===== src/rtl/pc_unit.sv =====
`default_nettype none
// ============================================================================
// Module   : pc_unit
// Brief    : Program counter with increment, bus load, stall and hardware
//            call/return through a circular return-address stack.
// Revision : 1.0 - initial release
// ============================================================================
module pc_unit #(
    parameter int               WIDTH     = 32,
    parameter logic [WIDTH-1:0] RESET_VAL = '0,
    parameter int               STEP      = 1,
    parameter int               RAS_DEPTH = 4
) (
    input  logic                         clk,
    input  logic                         clr_n,
    input  logic                         stall,
    input  logic                         incPC,
    input  logic                         enable,
    input  logic                         call,
    input  logic                         ret,
    input  logic                         err_clr,
    input  logic [WIDTH-1:0]             d,
    output logic [WIDTH-1:0]             q,
    output logic [$clog2(RAS_DEPTH):0]   ras_count,
    output logic                         ras_empty,
    output logic                         ras_full,
    output logic                         ras_ovf,
    output logic                         ras_udf
);

    localparam int               C_PTR_W = $clog2(RAS_DEPTH);
    localparam int               C_CNT_W = C_PTR_W + 1;
    localparam logic [WIDTH-1:0] C_STEP  = WIDTH'(STEP);
    localparam logic [C_CNT_W-1:0] C_DEPTH = C_CNT_W'(RAS_DEPTH);

    logic [WIDTH-1:0]   pc_q,    pc_d;
    logic [C_PTR_W-1:0] ptr_q,   ptr_d;
    logic [C_CNT_W-1:0] cnt_q,   cnt_d;
    logic               ovf_q,   ovf_d;
    logic               udf_q,   udf_d;
    logic               empty_q, empty_d;
    logic               full_q,  full_d;
    logic [WIDTH-1:0]   ras_q [RAS_DEPTH];
    logic [WIDTH-1:0]   ras_d [RAS_DEPTH];

    logic [WIDTH-1:0]   w_pc_inc;
    logic [C_PTR_W-1:0] w_top_idx;
    logic [C_PTR_W-1:0] w_ptr_inc;

    // ptr_q addresses the next free slot; the top of stack sits just below it.
    assign w_pc_inc  = pc_q + C_STEP;
    assign w_top_idx = ptr_q - C_PTR_W'(1);
    assign w_ptr_inc = ptr_q + C_PTR_W'(1);

    always_comb begin
        pc_d  = pc_q;
        ptr_d = ptr_q;
        cnt_d = cnt_q;
        ovf_d = ovf_q;
        udf_d = udf_q;
        ras_d = ras_q;

        // Clear first so that a flag raised by this cycle's command wins.
        if (err_clr) begin
            ovf_d = 1'b0;
            udf_d = 1'b0;
        end

        if (!stall) begin
            if (call && ret) begin
                pc_d = d;
                if (empty_q) begin
                    ras_d[ptr_q] = w_pc_inc;
                    ptr_d        = w_ptr_inc;
                    cnt_d        = C_CNT_W'(1);
                end else begin
                    ras_d[w_top_idx] = w_pc_inc;
                end
            end else if (ret) begin
                if (empty_q) begin
                    pc_d  = w_pc_inc;
                    udf_d = 1'b1;
                end else begin
                    pc_d  = ras_q[w_top_idx];
                    ptr_d = w_top_idx;
                    cnt_d = cnt_q - C_CNT_W'(1);
                end
            end else if (call) begin
                // When full, ptr_q already points at the oldest entry.
                pc_d         = d;
                ras_d[ptr_q] = w_pc_inc;
                ptr_d        = w_ptr_inc;
                if (full_q) begin
                    ovf_d = 1'b1;
                end else begin
                    cnt_d = cnt_q + C_CNT_W'(1);
                end
            end else if (enable) begin
                pc_d = d;
            end else if (incPC) begin
                pc_d = w_pc_inc;
            end
        end

        empty_d = (cnt_d == '0);
        full_d  = (cnt_d == C_DEPTH);
    end

    always_ff @(posedge clk or negedge clr_n) begin
        if (!clr_n) begin
            pc_q    <= RESET_VAL;
            ptr_q   <= '0;
            cnt_q   <= '0;
            ovf_q   <= 1'b0;
            udf_q   <= 1'b0;
            empty_q <= 1'b1;
            full_q  <= 1'b0;
        end else begin
            pc_q    <= pc_d;
            ptr_q   <= ptr_d;
            cnt_q   <= cnt_d;
            ovf_q   <= ovf_d;
            udf_q   <= udf_d;
            empty_q <= empty_d;
            full_q  <= full_d;
        end
    end

    // Stack contents are don't-care after reset, so the array carries no reset.
    always_ff @(posedge clk) begin
        ras_q <= ras_d;
    end

    assign q         = pc_q;
    assign ras_count = cnt_q;
    assign ras_empty = empty_q;
    assign ras_full  = full_q;
    assign ras_ovf   = ovf_q;
    assign ras_udf   = udf_q;

endmodule
`default_nettype wire

===== config.mk =====
export PLATFORM = ihp-sg13g2
export DESIGN_NAME = pc_unit
export DESIGN_NICKNAME = d
export VERILOG_FILES = /design/src/rtl/pc_unit.sv
export SDC_FILE = /design/constraint.sdc
export NUM_CORES = 1
export LEC_CHECK = 0
export ABC_AREA = 1
export BUFFER_PORTS_ARGS = -buffer_cell sg13g2_buf_4
export CORE_MARGIN = 18
export CORE_UTILIZATION = 55
export CTS_CLUSTER_SIZE = 8
export DETAILED_ROUTE_END_ITERATION = 6
export HOLD_SLACK_MARGIN = 0.03
export PLACE_DENSITY = 0.79
export SYNTH_ARGS = -nofsm -noshare
export SYNTH_HDL_FRONTEND = slang
export SYNTH_SLANG_ARGS = --single-unit

===== constraint.sdc =====
create_clock -name clk -period 8.1 [get_ports clk]
set_input_delay 1.62 -clock clk [delete_from_list [all_inputs] [get_ports clk]]
set_output_delay 1.62 -clock clk [all_outputs]
set_load 0.01 [all_outputs]

==> flow_summary.ini, run 1 <==
[outcome]
status = finished with violations
violations = fanout limit

[pwr]
p_leak_nw = 769
switching_share = 0.297
combPwrFrac = 0.276
clockPowerShare = 0.240
max-vdd-ir-drop_uv = 4600
power.density_nw_per_um2 = 167
internal-power_mw = 2.56
p_switching_mw = 1.08
p_seq_frac = 0.485

[route]
vias = 10400
drc = 0
drt_iter0_drc = 1095
dr.pass1.iters = 5
routed_wirelength_um = 42100
ant_nets = 0
post_drt_via_cell_ratio = 6.62
wl_per_cell_um = 26.9

[critical_path]
path_class = reg -> reg
r2r_cells = 15
required_ps = 8350
cp-end-kind = flip-flop
r2r_start = q[0]
rrSetupSlack_ps = 4180
rr_endpoint = ras_q[27]
crit_path_start_kind = flip-flop
worstPathMaxFanout = 8
arrival_ps = 4170

[floorplan]
die_x_um = 217
die_area_um2 = 47100
coreArea_um2 = 32100
die_height_um = 217
rows = 47
start_util = 0.563
taps = 0
ios = 79

[placement]
io_buffers = 78
dpl.hpwl_um = 32200
finalWeightedCongestion = 0.540
dpl_cell_area_um2 = 20300

[clock_tree]
cts_tree = done
clk_pin_slew_ps = 30
hold_buffers = 0
cts_setup_buffers = 0
cts-resized-gates = 0
htree_levels = 5
cts_buffers = 49
ctsLongestPathBuffers = 3
cts_root_buffer = buf_8
clkSinkCount = 169
clock_latency_ps = 380

[finish]
final_nets = 1600
layout-drive-gt1-share = 0.0855
antenna_cells = 0
design_area_um2 = 21900
syn_to_final_growth_pct = 21.2

[synthesis]
synthTopCellsByArea = dfrbpq_1 (46%), nand2_1 (9.1%), a21oi_1 (6.7%)
yosysTopAreaCellShare = 0.459
synth_ff_type = dfrbpq_1
synth_seq_cells = 169
synth_cell_type_count = 26
netlist_instances = 1271
syn_area_per_cell_um2 = 14.2
synth_area_um2 = 18000
yosysWarningCount = 1
ys_seq_area_frac = 0.459
synth.largest_area_cell = dfrbpq_1

[timing]
fin_skew_ps = 9.89
hold_viol_final = 0
maxSlewViolCount = 0
rsz0062_at_grt = false
timing.hold.ws_ps = 294
drv_fanout = 1
post-route-period-util = 0.483
fmax_mhz = 255
tightest_slew_ps = 507
setup_viol = 0
min_period_ps = 3920
setup_tns_ps = 0
relSlewSlack = 0.798

[hold_path]
worstHoldPathType = reg -> reg
worstHoldPathCells = 2
holdCritStartpoint = ras_ovf
whs_endpoint = ras_ovf

[global_route]
grt_overflow = 0
grt_max_degree = 17
grt_usage = 0.117
grt_antenna_before_repair = 0
grt_pass1_vias = 9749
grt_pass1_wl_um = 65500

[flow_run]
maxCapViolations = 0
synthesized netlist by cell type, types with 2 or more instances:
| master | instances |
|---|---|
| inv_1 | 109 |
| o21ai_1 | 126 |
| nand3b_1 | 2 |
| a22oi_1 | 87 |
| xor2_1 | 3 |
| nand2_1 | 227 |
| a221oi_1 | 60 |
| nand3_1 | 72 |
| xnor2_1 | 14 |
| nor3_2 | 5 |
| and2_1 | 5 |
| nor2_1 | 71 |
| a21oi_1 | 134 |
| buf_1 | 97 |
| nor3_1 | 3 |
| nand4_1 | 5 |
| nor2b_1 | 4 |
| nand2b_1 | 10 |
| dfrbpq_1 | 169 |
| a21o_1 | 57 |
| buf_2 | 5 |
| mux2_1 | 2 |
final cells by class:
type / instances / area, um^2
clock buffer: 49 / 1500
clock inverter: 9 / 49.0
fill: 1559 / 10200
inverter: 109 / 593
multi-input combinational: 889 / 8390
sequential: 169 / 8280
tie: 128 / 929
timing repair buffer: 214 / 2120
flip-flops by register name, indices dropped and copies added, names as in the netlist:
| signal | cells |
|---|---|
| ras_count | 3 |
| ras_q | 128 |
| ras_empty | 1 |
| ras_full | 1 |
| ptr_q | 2 |
| ras_udf | 1 |
| q | 32 |
| ras_ovf | 1 |
metrics by stage:
stage / setup slack, ps / std cells / util / total power, mW
5_1_grt: 3730 / 1567 / 0.682 / 3.82
4_1_cts: 4280 / 1567 / 0.682 / 3.64
3_5_place_dp: 4390 / 1509 / 0.633 / 2.76
3_3_place_gp: 4630 / 1509 / 0.633 / 2.73
2_1_floorplan: 5250 / 1398 / - / 2.37
6_report: 4180 / 1567 / 0.682 / 3.65
cell families (layout without fill, tap and decap cells):
| logic type | Yosys count | in the layout | synth area share |
|---|---|---|---|
| other | 1 | 128 | 0.000402 |
| buffers and inverters | 212 | 381 | 0.0758 |
| DFF | 169 | 169 | 0.459 |
| AOI/OAI and AO/OA | 464 | 464 | 0.272 |
| xor gates and xnor gates | 17 | 17 | 0.0137 |
| and+or+nand+nor | 406 | 406 | 0.178 |
| muxes | 2 | 2 | 0.00201 |
power by group through the flow:
stage / Clock (mW) / Sequential, mW / Combinational [mW]
2_1_floorplan: 0 / 1.72 / 0.648
4_1_cts: 0.877 / 1.76 / 0.996
6_report: 0.874 / 1.77 / 1.01
5_1_grt: 0.915 / 1.79 / 1.11
3_5_place_dp: 0 / 1.77 / 0.989
3_3_place_gp: 0 / 1.76 / 0.968
layer usage:
layer | GRT usage | wire [um] | vias to the layer above
Metal4 | 0.00798 | 3500 | 7
Metal2 | 0.308 | 21400 | 4788
Metal5 | 0 | 21 | -
Metal1 | - | - | 5029
Metal3 | 0.169 | 17200 | 542
cells in the final DEF (no fill, tap or decap), drive strengths merged, types with 71 or more instances in the layout:
master / count
nor2: 71
tiehi: 128
a21oi: 134
buf: 263
inv: 118
nand3: 72
dfrbpq: 169
a22oi: 87
o21ai: 126
nand2: 228
critical path, stage by stage (launching register included):
cell      delay (ps)
dfrbpq_1         270
nand3_1          230
nor3_2           200
nand4_1          270
nor3_2           240
nand4_1          280
nor3_2           250
nand4_1          310
nor3_2           230
nand4_1          370
nor3_2           320
xnor2_1          440
nand2_1          170
a21oi_1          100
o21ai_1           70
nand2_1           40
worst max path at each step:
stage                            to  slack, ps  startpoint  cells after the start
after floorplan                q[4]       5250        call                     11
after global placement    ras_q[27]       4630        q[0]                     15
after detailed placement  ras_q[91]       4390        q[0]                     15
after CTS                 ras_q[59]       4280        q[0]                     15
after global routing      ras_q[95]       3730        q[0]                     16
final                     ras_q[27]       4180        q[0]                     15
Note: power is estimated with default switching activity, not from simulation.
==> run 2: changes to the inputs <==
==> config.mk (replaced) <==
export PLATFORM = ihp-sg13g2
export DESIGN_NAME = pc_unit
export DESIGN_NICKNAME = d
export VERILOG_FILES = /design/src/rtl/pc_unit.sv
export SDC_FILE = /design/constraint.sdc
export NUM_CORES = 1
export LEC_CHECK = 0
export ABC_AREA = 0
export BUFFER_PORTS_ARGS = -buffer_cell sg13g2_buf_4
export CORE_MARGIN = 18
export CORE_UTILIZATION = 54
export CTS_CLUSTER_SIZE = 8
export DETAILED_ROUTE_END_ITERATION = 6
export HOLD_SLACK_MARGIN = 0.03
export PLACE_DENSITY = 0.81
export SYNTH_ARGS = -nofsm -noshare
export SYNTH_HDL_FRONTEND = slang
export SYNTH_SLANG_ARGS = --single-unit
==> constraint.sdc (replaced) <==
create_clock -name clk -period 3.2 [get_ports clk]
set_input_delay 0.64 -clock clk [delete_from_list [all_inputs] [get_ports clk]]
set_output_delay 0.64 -clock clk [all_outputs]
set_load 0.01 [all_outputs]
==> flow_summary.ini, run 2 <==
[outcome]
status = finished with violations
violations = fanout limit

[synthesis]
synth_compound_area_frac = 0.148
yosysWarningCount = 1
synth.largest_area_cell = dfrbpq_1
netlist_instances = 893
synth_mux_area_frac = 0.119
syn_area_per_cell_um2 = 18.1
synth_ff_type = dfrbpq_1
ys_seq_area_frac = 0.512
synth_most_common_cell = dfrbpq_1
synth_cell_type_count = 32
synth_area_um2 = 16200
synth_simple_gate_area_share = 0.140
synth_commonest_cells = dfrbpq_1 (169), o21ai_1 (143), nand2_1 (133), buf_1 (71), mux2_1 (39)
synth_xor_area_frac = 0.0305
yosysTopAreaCellShare = 0.512
synth_seq_cells = 169
synthTopCellsByArea = dfrbpq_1 (51%), o21ai_1 (8.0%), mux4_1 (7.5%)
synth_comb_area_leader = compound AO/OA/AOI/OAI gates

[timing]
hold_viol_final = 0
relSlewSlack = 0.783
setup_tns_ps = 0
maxSlewViolCount = 0
setup_viol = 0
fmax_mhz = 490
drv_fanout = 1
rsz0062_at_grt = false
post-route-period-util = 0.638
tightest_slew_ps = 544
fin_skew_ps = 17.9
min_period_ps = 2040

[route]
post_drt_via_cell_ratio = 6.41
vias = 7420
metal4_length_um = 1490
dr.pass1.iters = 5
routed_wirelength_um = 32300
drc = 0
wl_per_cell_um = 28.0
drt_iter0_drc = 507
wl_metal3_um = 14500
ant_nets = 0
wl_metal2_um = 16400

[floorplan]
taps = 0
die_area_um2 = 43700
coreArea_um2 = 29400
rows = 45
die_x_um = 209
die_height_um = 209
ios = 79
start_util = 0.550

[clock_tree]
cts_setup_buffers = 0
cts-resized-gates = 0
clock_latency_ps = 380
cts_root_buffer = buf_8
htree_levels = 5
cts_tree = done
clk_pin_slew_ps = 30
clkSinkCount = 169
ctsLongestPathBuffers = 3
hold_buffers = 0
cts_buffers = 49

[placement]
finalWeightedCongestion = 0.523
dpl.hpwl_um = 24600
io_buffers = 78

[global_route]
grt_overflow = 0
grt_max_degree = 17
grt_usage = 0.0986
grt_pass1_wl_um = 50700
grt_antenna_before_repair = 0
use_metal3 = 0.158
grt_pass1_vias = 7440
use_metal2 = 0.244
use_metal4 = 0.00271
gr-max-usage-layer = Metal2

[critical_path]
required_ps = 3430
rrSetupSlack_ps = 1160
path_class = reg -> reg
cp-end-kind = flip-flop
worstPathMaxFanout = 6
crit_path_start_kind = flip-flop
arrival_ps = 2270

[finish]
final_cell_mix = dfrbpq_1 (169), o21ai_1 (143), nand2_1 (133)
antenna_cells = 0
largest_register_ffs = 128
top_register = ras_q
final_core_util = 0.672
final_nets = 1190
layout-drive-gt1-share = 0.118
final_common_cell = dfrbpq_1
syn_to_final_growth_pct = 22.1

[pwr]
p_switching_mw = 2.15
design_power_total_mw = 8.85
p_seq_frac = 0.507
clockPowerShare = 0.247
internal-power_mw = 6.70
max-vdd-ir-drop_uv = 6540
combPwrFrac = 0.246
power.density_nw_per_um2 = 448
switching_share = 0.243
p_leak_nw = 743

[flow_run]
maxCapViolations = 0

[hold_path]
worstHoldPathType = reg -> reg
-- run 2: cell count changes in the layout (fill, tap and decap cells not counted), moves of 39 or more --
cell,previous run,this run
a221oi_1,60,21
a22oi_1,87,21
nand3_1,72,12
inv_1,118,36
nand2_1,227,133
a21oi_1,134,33
buf_1,136,81
nor2_1,71,32
-- run 2: power groups by stage --
stage | logic (mW) | registers (mW) | clock network, mW
2_1_floorplan | 1.59 | 4.35 | 0
3_3_place_gp | 2.09 | 4.48 | 0
3_5_place_dp | 2.14 | 4.51 | 0
4_1_cts | 2.17 | 4.49 | 2.20
5_1_grt | 2.37 | 4.56 | 2.30
6_report | 2.18 | 4.49 | 2.18
-- run 2: cell families after synthesis --
group	Yosys count
simple gates	268
compound gates	239
flops	169
buf+inv	111
mux	71
xor+xnor	34
other cells	1
-- run 2: cell type report --
class	instances	area (um^2)
Inverter	27	147
Sequential cell	169	8280
Timing Repair Buffer	163	1760
Clock inverter	9	49.0
Tie cell	128	929
Multi-Input combinational cell	612	7080
Fill cell	1382	9650
Clock buffer	49	1500
-- run 2: final timing paths --
check | start | to | cells after the start
max in group asynchronous | clr_n | ras_empty | 4
min in group asynchronous | clr_n | q[0] | 1
worst min-delay path | ras_q[7] | ras_q[7] | 2
worst max register to register | q[8] | ras_q[26] | 6
worst max-delay path | q[8] | ras_q[26] | 6
worst min register to register | ras_q[7] | ras_q[7] | 2
-- run 2: routing by layer --
| metal | share of wire | up-vias |
|---|---|---|
| Metal5 | 0.00074 | - |
| Metal4 | 0.046 | 4 |
| Metal3 | 0.45 | 262 |
| Metal2 | 0.51 | 3414 |
| Metal1 | - | 3740 |
-- run 2: through the flow --
stage | hold WS, ps | instance area [um^2] | setup WS, ps | instances
2_1_floorplan | 262 | 17100 | 1390 | 1020
5_1_grt | 296 | 19700 | 968 | 1157
4_1_cts | 285 | 19700 | 1150 | 1157
6_report | 282 | 19700 | 1160 | 1157
3_5_place_dp | 278 | 18200 | 892 | 1099
3_3_place_gp | 271 | 18200 | 942 | 1099
-- run 2: worst max-delay path, stage by stage (launching register included) --
cell      delay, ps
dfrbpq_1        260
nand4_1         320
or4_1           310
nor4_2          320
nand3_1         250
xnor2_1         300
o21ai_1         130
